File: src/rtl/sram_bus_arbiter.sv
// Shares one SRAM-like split-handshake bus between fetch and data ports.
// Data has fixed priority; an in-order tag FIFO routes each response back to its issuer.
module sram_bus_arbiter #(
    parameter int DEPTH = 4
) (
    input  logic        clk,
    input  logic        rst,
    input  logic        inst_req,
    input  logic [1:0]  inst_size,
    input  logic [31:0] inst_addr,
    input  logic        inst_uncached,
    output logic        inst_addr_ok,
    output logic        inst_data_ok,
    output logic [31:0] inst_rdata,
    input  logic        data_req,
    input  logic        data_wr,
    input  logic [1:0]  data_size,
    input  logic [31:0] data_addr,
    input  logic [31:0] data_wdata,
    input  logic        data_uncached,
    output logic        data_addr_ok,
    output logic        data_data_ok,
    output logic [31:0] data_rdata,
    output logic        bus_req,
    output logic        bus_wr,
    output logic [1:0]  bus_size,
    output logic [31:0] bus_addr,
    output logic [31:0] bus_wdata,
    output logic        bus_uncached,
    input  logic [31:0] bus_rdata,
    input  logic        bus_addr_ok,
    input  logic        bus_data_ok
);
    localparam int PTR_W = (DEPTH > 1) ? $clog2(DEPTH) : 1;
    localparam int CNT_W = $clog2(DEPTH + 1);

    typedef enum logic [1:0] {S_NONE, S_LOCK_I, S_LOCK_D} state_t;

    state_t             r_state;
    state_t             w_state_next;
    logic               r_tag [DEPTH];
    logic [PTR_W-1:0]   r_wptr;
    logic [PTR_W-1:0]   r_rptr;
    logic [CNT_W-1:0]   r_count;

    logic w_req, w_gnt_d, w_full, w_empty, w_push, w_pop, w_head;

    function automatic logic [PTR_W-1:0] ptr_inc(input logic [PTR_W-1:0] ptr);
        return (ptr == PTR_W'(DEPTH - 1)) ? '0 : ptr + 1'b1;
    endfunction

    assign w_full  = (r_count == CNT_W'(DEPTH));
    assign w_empty = (r_count == '0);

    always_comb begin
        w_req        = 1'b0;
        w_gnt_d      = 1'b0;
        w_state_next = r_state;
        case (r_state)
            S_LOCK_I: begin
                w_req = 1'b1;
                if (bus_addr_ok) w_state_next = S_NONE;
            end
            S_LOCK_D: begin
                w_req   = 1'b1;
                w_gnt_d = 1'b1;
                if (bus_addr_ok) w_state_next = S_NONE;
            end
            default: begin
                // Full only gates fresh grants; a lock is never entered while full.
                if (!w_full) begin
                    if (data_req) begin
                        w_req   = 1'b1;
                        w_gnt_d = 1'b1;
                        if (!bus_addr_ok) w_state_next = S_LOCK_D;
                    end else if (inst_req) begin
                        w_req = 1'b1;
                        if (!bus_addr_ok) w_state_next = S_LOCK_I;
                    end
                end
            end
        endcase
        if (rst) begin
            w_req        = 1'b0;
            w_state_next = S_NONE;
        end
    end

    assign bus_req      = w_req;
    assign bus_wr       = w_gnt_d & data_wr;
    assign bus_size     = w_gnt_d ? data_size     : inst_size;
    assign bus_addr     = w_gnt_d ? data_addr     : inst_addr;
    assign bus_wdata    = w_gnt_d ? data_wdata    : 32'h0;
    assign bus_uncached = w_gnt_d ? data_uncached : inst_uncached;

    assign inst_addr_ok = w_req & bus_addr_ok & ~w_gnt_d;
    assign data_addr_ok = w_req & bus_addr_ok &  w_gnt_d;

    assign w_push = w_req & bus_addr_ok;
    // Responses arriving with nothing outstanding (stale after reset) are dropped.
    assign w_pop  = bus_data_ok & ~w_empty & ~rst;
    assign w_head = r_tag[r_rptr];

    assign inst_data_ok = w_pop & ~w_head;
    assign data_data_ok = w_pop &  w_head;
    assign inst_rdata   = bus_rdata;
    assign data_rdata   = bus_rdata;

    always_ff @(posedge clk) begin
        if (rst) begin
            r_state <= S_NONE;
            r_wptr  <= '0;
            r_rptr  <= '0;
            r_count <= '0;
        end else begin
            r_state <= w_state_next;
            if (w_push) r_wptr <= ptr_inc(r_wptr);
            if (w_pop)  r_rptr <= ptr_inc(r_rptr);
            if (w_push && !w_pop)      r_count <= r_count + 1'b1;
            else if (!w_push && w_pop) r_count <= r_count - 1'b1;
        end
    end

    always_ff @(posedge clk) begin
        if (w_push) r_tag[r_wptr] <= w_gnt_d;
    end
endmodule

File: config.mk
export PLATFORM = ihp-sg13g2
export DESIGN_NAME = sram_bus_arbiter
export DESIGN_NICKNAME = d
export VERILOG_FILES = /design/src/rtl/sram_bus_arbiter.sv
export SDC_FILE = /design/constraint.sdc
export NUM_CORES = 1
export LEC_CHECK = 0
export ABC_CLOCK_PERIOD_IN_PS = 1600
export BUFFER_PORTS_ARGS = -buffer_cell sg13g2_buf_2
export CAP_MARGIN = 20
export CELL_PAD_IN_SITES_DETAIL_PLACEMENT = 0
export CELL_PAD_IN_SITES_GLOBAL_PLACEMENT = 1
export CORE_MARGIN = 24
export CORE_UTILIZATION = 22
export DETAILED_ROUTE_END_ITERATION = 8
export PLACE_DENSITY = 0.85
export SYNTH_ARGS = -nofsm -noshare
export SYNTH_HDL_FRONTEND = slang
export SYNTH_SLANG_ARGS = --single-unit
File: constraint.sdc
create_clock -name clk -period 1.6 [get_ports clk]
set_clock_uncertainty 0.05 [all_clocks]
set_input_delay 0 -clock clk [delete_from_list [all_inputs] [get_ports clk]]
set_output_delay 0 -clock clk [all_outputs]
set_load 0.05 [all_outputs]
==> flow_summary.toml, run 1 <==
[run]
timing.max_cap.violations = 0

[sta]
fmax_mhz = 665
finalHoldViolCount = 0
slew_viol_final = 0
finalWorstSetupSlack_ns = 0.0957
period_share = 0.940
setup_viol = 0
drv_fanout = 0
tightestPinTransition_ns = 0.457
rsz0062_at_grt = "no"
whs_ns = 0.0145
layout_min_cycle_time_ns = 1.50
tns_ns = 0
relSlewSlack = 0.818

[detailed_routing]
vias_per_cell = 4.83
wl_metal4_um = 296
wl_per_cell_um = 34.3
antenna_left = 0
wl_metal2_um = 7230
via_count = 1969
dr.pass1.iters = 4
wl_metal3_um = 6460
drc = 0
routed_wl_um = 14000
drt_iter0_markers = 96

[cts]
tritoncts = "done"
cts_made_buffers = 5
clk_pin_slew_worst_paths_ns = 0.04
clockRootBuffer = "buf_4"
clk_latency_ns = 0.18
htreeDepth = 2
clockBufferDepth = 2
cts_sinks = 15

[setup_path]
crit_path_max_incr_delay_ns = 0.22
crit_slowest_cell = "dfrbpq_1"
arrival_ns = 1.45
path_delay_family = "buffers and inverters"
cp_num_buf_inv = 4
cp.required_ns = 1.55
cp_num_cells = 9
crit_type = "reg -> out"
worst_r2r_path_depth = 5
critPathMaxFanout = 8
crit_chain = "nor2_2 -> a21oi_1 -> a21oi_1 -> a21oi_2 -> buf_8 -> buf_4 -> buf_4 -> mux2_1 -> buf_2"
start_kind = "flop"
setup.worst_path.end_class = "output pin"

[placement]
dp_slack_ns = 0.204
io_buffers = 181
place_inst = 368
dpl.hpwl_um = 10700
gp_congestion = 0.584

[yosys]
ys_warn_count = 1
ys_types = 25
synth_top_cell_by_area = "dfrbpq_1"
ys_seq_area_frac = 0.243
synth.area.top_cells = "dfrbpq_1 24%, mux2_1 24%, buf_1 16%, and2_1 10%, xnor2_1 2.9%"
synth_area_per_cell_um2 = 13.0
postSynthCellCount = 233
synth-seq-cells = 15
synth_top_area_frac = 0.243
netlist_area_um2 = 3030

[die]
fp.dieH_um = 165
core_area_um2 = 13300
start_util = 0.228
tap_cells = 0
io_pins = 278
die_area_um2 = 27300
num_rows = 30
die-width_um = 165

[power_and_ir_drop]
power.total_w = 0.00191
power_density_nw_per_um2 = 388
leakage_nw = 562
peakVddDrop_uv = 2460

[global_routing]
antenna_found_initial = 0
first_global_vias = 1891
track_usage = 0.0609
overflow = 0
grt_max_degree = 9
grt_first_pass_wirelength_um = 17500

[layout]
layout_commonest_cell = "buf_2"
layout_common_cells = "184 x buf_2, 40 x mux2_1, 34 x and2_1"
final_layout_size_suffix_gt1_frac = 0.478
nFillCells = 850
final_cells = 408
antennaDiodeCount = 0
fin_nets = 550
area_growth_pct = 62.7

[run_status]
status = "finished clean"

[min_path]
whs_path_depth = 4
hold_path.class = "in -> reg"
## per-layer routing
metal	vias up	share of wire	global-route usage
Metal5	-	0	0
Metal4	0	0.021	0.00185
Metal3	48	0.46	0.0926
Metal2	878	0.52	0.157
Metal1	1043	-	-
## Yosys cell counts
library cell / n
tiehi: 1
mux2_1: 40
and2_1: 34
a22oi_1: 1
a221oi_1: 2
inv_1: 11
nor3_1: 6
xnor2_1: 6
a21oi_2: 1
buf_8: 3
nand3b_1: 1
a21oi_1: 7
nand2b_1: 4
nor2_1: 11
nor2b_1: 2
nand3_1: 4
buf_4: 2
nand2_1: 3
buf_2: 4
nor2_2: 1
mux4_1: 1
or2_1: 1
buf_1: 65
dfrbpq_1: 15
o21ai_1: 7
## worst min-delay path: stages
cell	delay, ns
buf_2	0.07
a21oi_1	0.07
o21ai_1	0.04
a21oi_1	0.03
## logic make-up after synthesis
logic type / after synthesis / share of synthesized area
AOI/OAI and AO/OA: 18 / 0.0599
buffers and inverters: 85 / 0.220
other: 1 / 0.00240
xor gates and xnor gates: 6 / 0.0287
DFF: 15 / 0.243
and+or+nand+nor: 67 / 0.194
muxes: 41 / 0.252
## worst paths after layout
path              slack, ns      endpoint        start
hold reg to reg        0.27      r_tag[3]     r_tag[3]
hold / removal         0.01    r_state[0]  bus_addr_ok
setup reg to reg       0.40      r_tag[1]   r_count[0]
setup / recovery        0.1  bus_addr[23]   r_count[0]
## what timing repair did
item                       4_1_cts  5_1_grt
hold endpoints to repair        65        0
hold buffers                    33        0
setup endpoints to repair        4        7
setup buffers                    1        0
gates resized for setup          0        1
## power breakdown
part           internal, W  switching [W]  total (W)
Sequential        0.000615      0.0000337   0.000649
Clock             0.000116      0.0000855   0.000202
Combinational     0.000400       0.000663    0.00106
Total              0.00113       0.000782    0.00191
## through the flow
step           cell area, um^2   util
2_1_floorplan             3130      -
3_3_place_gp              4300  0.324
3_5_place_dp              4300  0.324
4_1_cts                   4930  0.371
5_1_grt                   4930  0.371
6_report                  4930  0.371
## cell type report
type | instances | area, um^2 | area share
Inverter | 11 | 59.9 | 0.0121
Sequential cell | 15 | 737 | 0.149
Tie cell | 15 | 109 | 0.0221
Multi-Input combinational cell | 132 | 1620 | 0.329
Clock inverter | 1 | 5.44 | 0.00110
Timing Repair Buffer | 229 | 2330 | 0.472
Clock buffer | 5 | 72.6 | 0.0147
Note: power is estimated with default switching activity, not from simulation.
==> run 2, diff against run 1 <==
CORE_ASPECT_RATIO = 0.75   (was default)
CORE_MARGIN = 20   (was 24)
==> run 2 against run 1 <==
Wire length decreased by 9.4%. Clock-buffer cell count did not move. Critical path depth stayed put. Sequential cell count unchanged. Final area increased by 1.7%. Die area shrank 9.1%. Sequential share of layout area shrank 0.28 points. Fmax rose by 1.9%. Clock power is essentially flat. Sequential power hardly changed. Total power rose by 0.28%.
==> flow_summary.toml, run 2 (same netlist as run 1, synthesis figures left out) <==
[run_status]
status = "finished clean"

[setup_path]
setup.worst_path.end_class = "output pin"
critPathMaxFanout = 8
arrival_ns = 1.43
cp.required_ns = 1.55
start_kind = "flop"
crit_type = "reg -> out"

[layout]
fin_nets = 557
final_cells = 415
layout_common_cells = "185 x buf_2, 40 x mux2_1, 34 x and2_1"
antennaDiodeCount = 0
final_layout_size_suffix_gt1_frac = 0.477
area_growth_pct = 65.4
layout_commonest_cell = "buf_2"

[detailed_routing]
dr.pass1.iters = 4
via_count = 1988
wl_metal3_um = 5180
routed_wl_um = 12700
wl_metal2_um = 7490
wl_metal4_um = 11
vias_per_cell = 4.79
drc = 0
antenna_left = 0
top_layer_used = "Metal4"
drt_iter0_markers = 76
wl_per_cell_um = 30.6

[sta]
fmax_mhz = 677
rsz0062_at_grt = "no"
drv_fanout = 0
layout_min_cycle_time_ns = 1.48
tns_ns = 0
period_share = 0.923
slew_viol_final = 0
relSlewSlack = 0.821
setup_viol = 0
finalWorstSetupSlack_ns = 0.124
tightestPinTransition_ns = 0.448
finalHoldViolCount = 0

[cts]
clockRootBuffer = "buf_4"
cts_made_buffers = 5
htreeDepth = 2
clk_latency_ns = 0.18
clockBufferDepth = 2
tritoncts = "done"
clk_pin_slew_worst_paths_ns = 0.04
cts_sinks = 15

[global_routing]
grt_max_degree = 9
first_global_vias = 2113
track_usage = 0.0645
grt_first_pass_wirelength_um = 17400
antenna_found_initial = 0
overflow = 0

[die]
fp.dieH_um = 142
tap_cells = 0
num_rows = 26
core_area_um2 = 13300
die_area_um2 = 24900
io_pins = 278
start_util = 0.229
die-width_um = 176

[placement]
dp_slack_ns = 0.119
dpl.hpwl_um = 9940
gp_congestion = 0.594
place_inst = 374
io_buffers = 181

[min_path]
hold_path.class = "in -> reg"

[power_and_ir_drop]
leakage_nw = 553
peakVddDrop_uv = 2510
power_density_nw_per_um2 = 383

[run]
timing.max_cap.violations = 0
[run 2: power by group]
group,switching [W],total (W),internal [W]
Combinational,0.000655,0.00107,0.000412
Sequential,0.0000363,0.000650,0.000613
Clock,0.0000858,0.000202,0.000116
[run 2: final cells by class]
type | count | area (um^2)
Clock buffer | 5 | 72.6
Timing Repair Buffer | 236 | 2410
Clock inverter | 1 | 5.44
Fill cell | 876 | 8240
Sequential cell | 15 | 735
Tie cell | 15 | 109
Inverter | 11 | 59.9
Multi-Input combinational cell | 132 | 1620
[run 2: worst max-delay path, stage by stage, from the launching register on]
cell      delay, ns
dfrbpq_1       0.23
nor2_2         0.08
a21oi_1        0.09
a21oi_1        0.11
a21oi_2        0.09
buf_4          0.12
buf_8          0.08
buf_4          0.12
mux2_1         0.18
buf_2          0.14
[run 2: metal layers]
layer	up-vias	GRT usage
Metal1	1059	-
Metal2	923	0.171
Metal3	6	0.0961
Metal4	0	0.000374
Metal5	-	0
[run 2: stage by stage]
| step | hold slack [ns] | area (um^2) | total power (W) | utilization |
|---|---|---|---|---|
| 2_1_floorplan | 0.0638 | 3130 | 0.00141 | - |
| 3_3_place_gp | -0.0497 | 4350 | 0.00151 | 0.328 |
| 3_5_place_dp | -0.0497 | 4360 | 0.00152 | 0.329 |
| 4_1_cts | 0.0206 | 4990 | 0.00192 | 0.376 |
| 5_1_grt | 0.0420 | 5010 | 0.00200 | 0.378 |
| 6_report | 0.0263 | 5010 | 0.00192 | 0.378 |
[run 2: path summary, 6_finish.rpt]
path                     from           end  slack [ns]  depth (start not counted)
hold / removal    bus_data_ok    r_count[2]        0.03                          4
setup / recovery   r_count[1]  bus_addr[20]        0.12                          9
hold reg to reg     r_rptr[1]          flop        0.27                          2
setup reg to reg   r_count[1]      r_tag[0]        0.36                          8
[run 2: timing repair]
action                     4_1_cts  5_1_grt
hold endpoints to repair        69        0
hold buffers                    33        0
setup endpoints to repair        8       42
resized for setup                0        6
setup buffers                    2        0
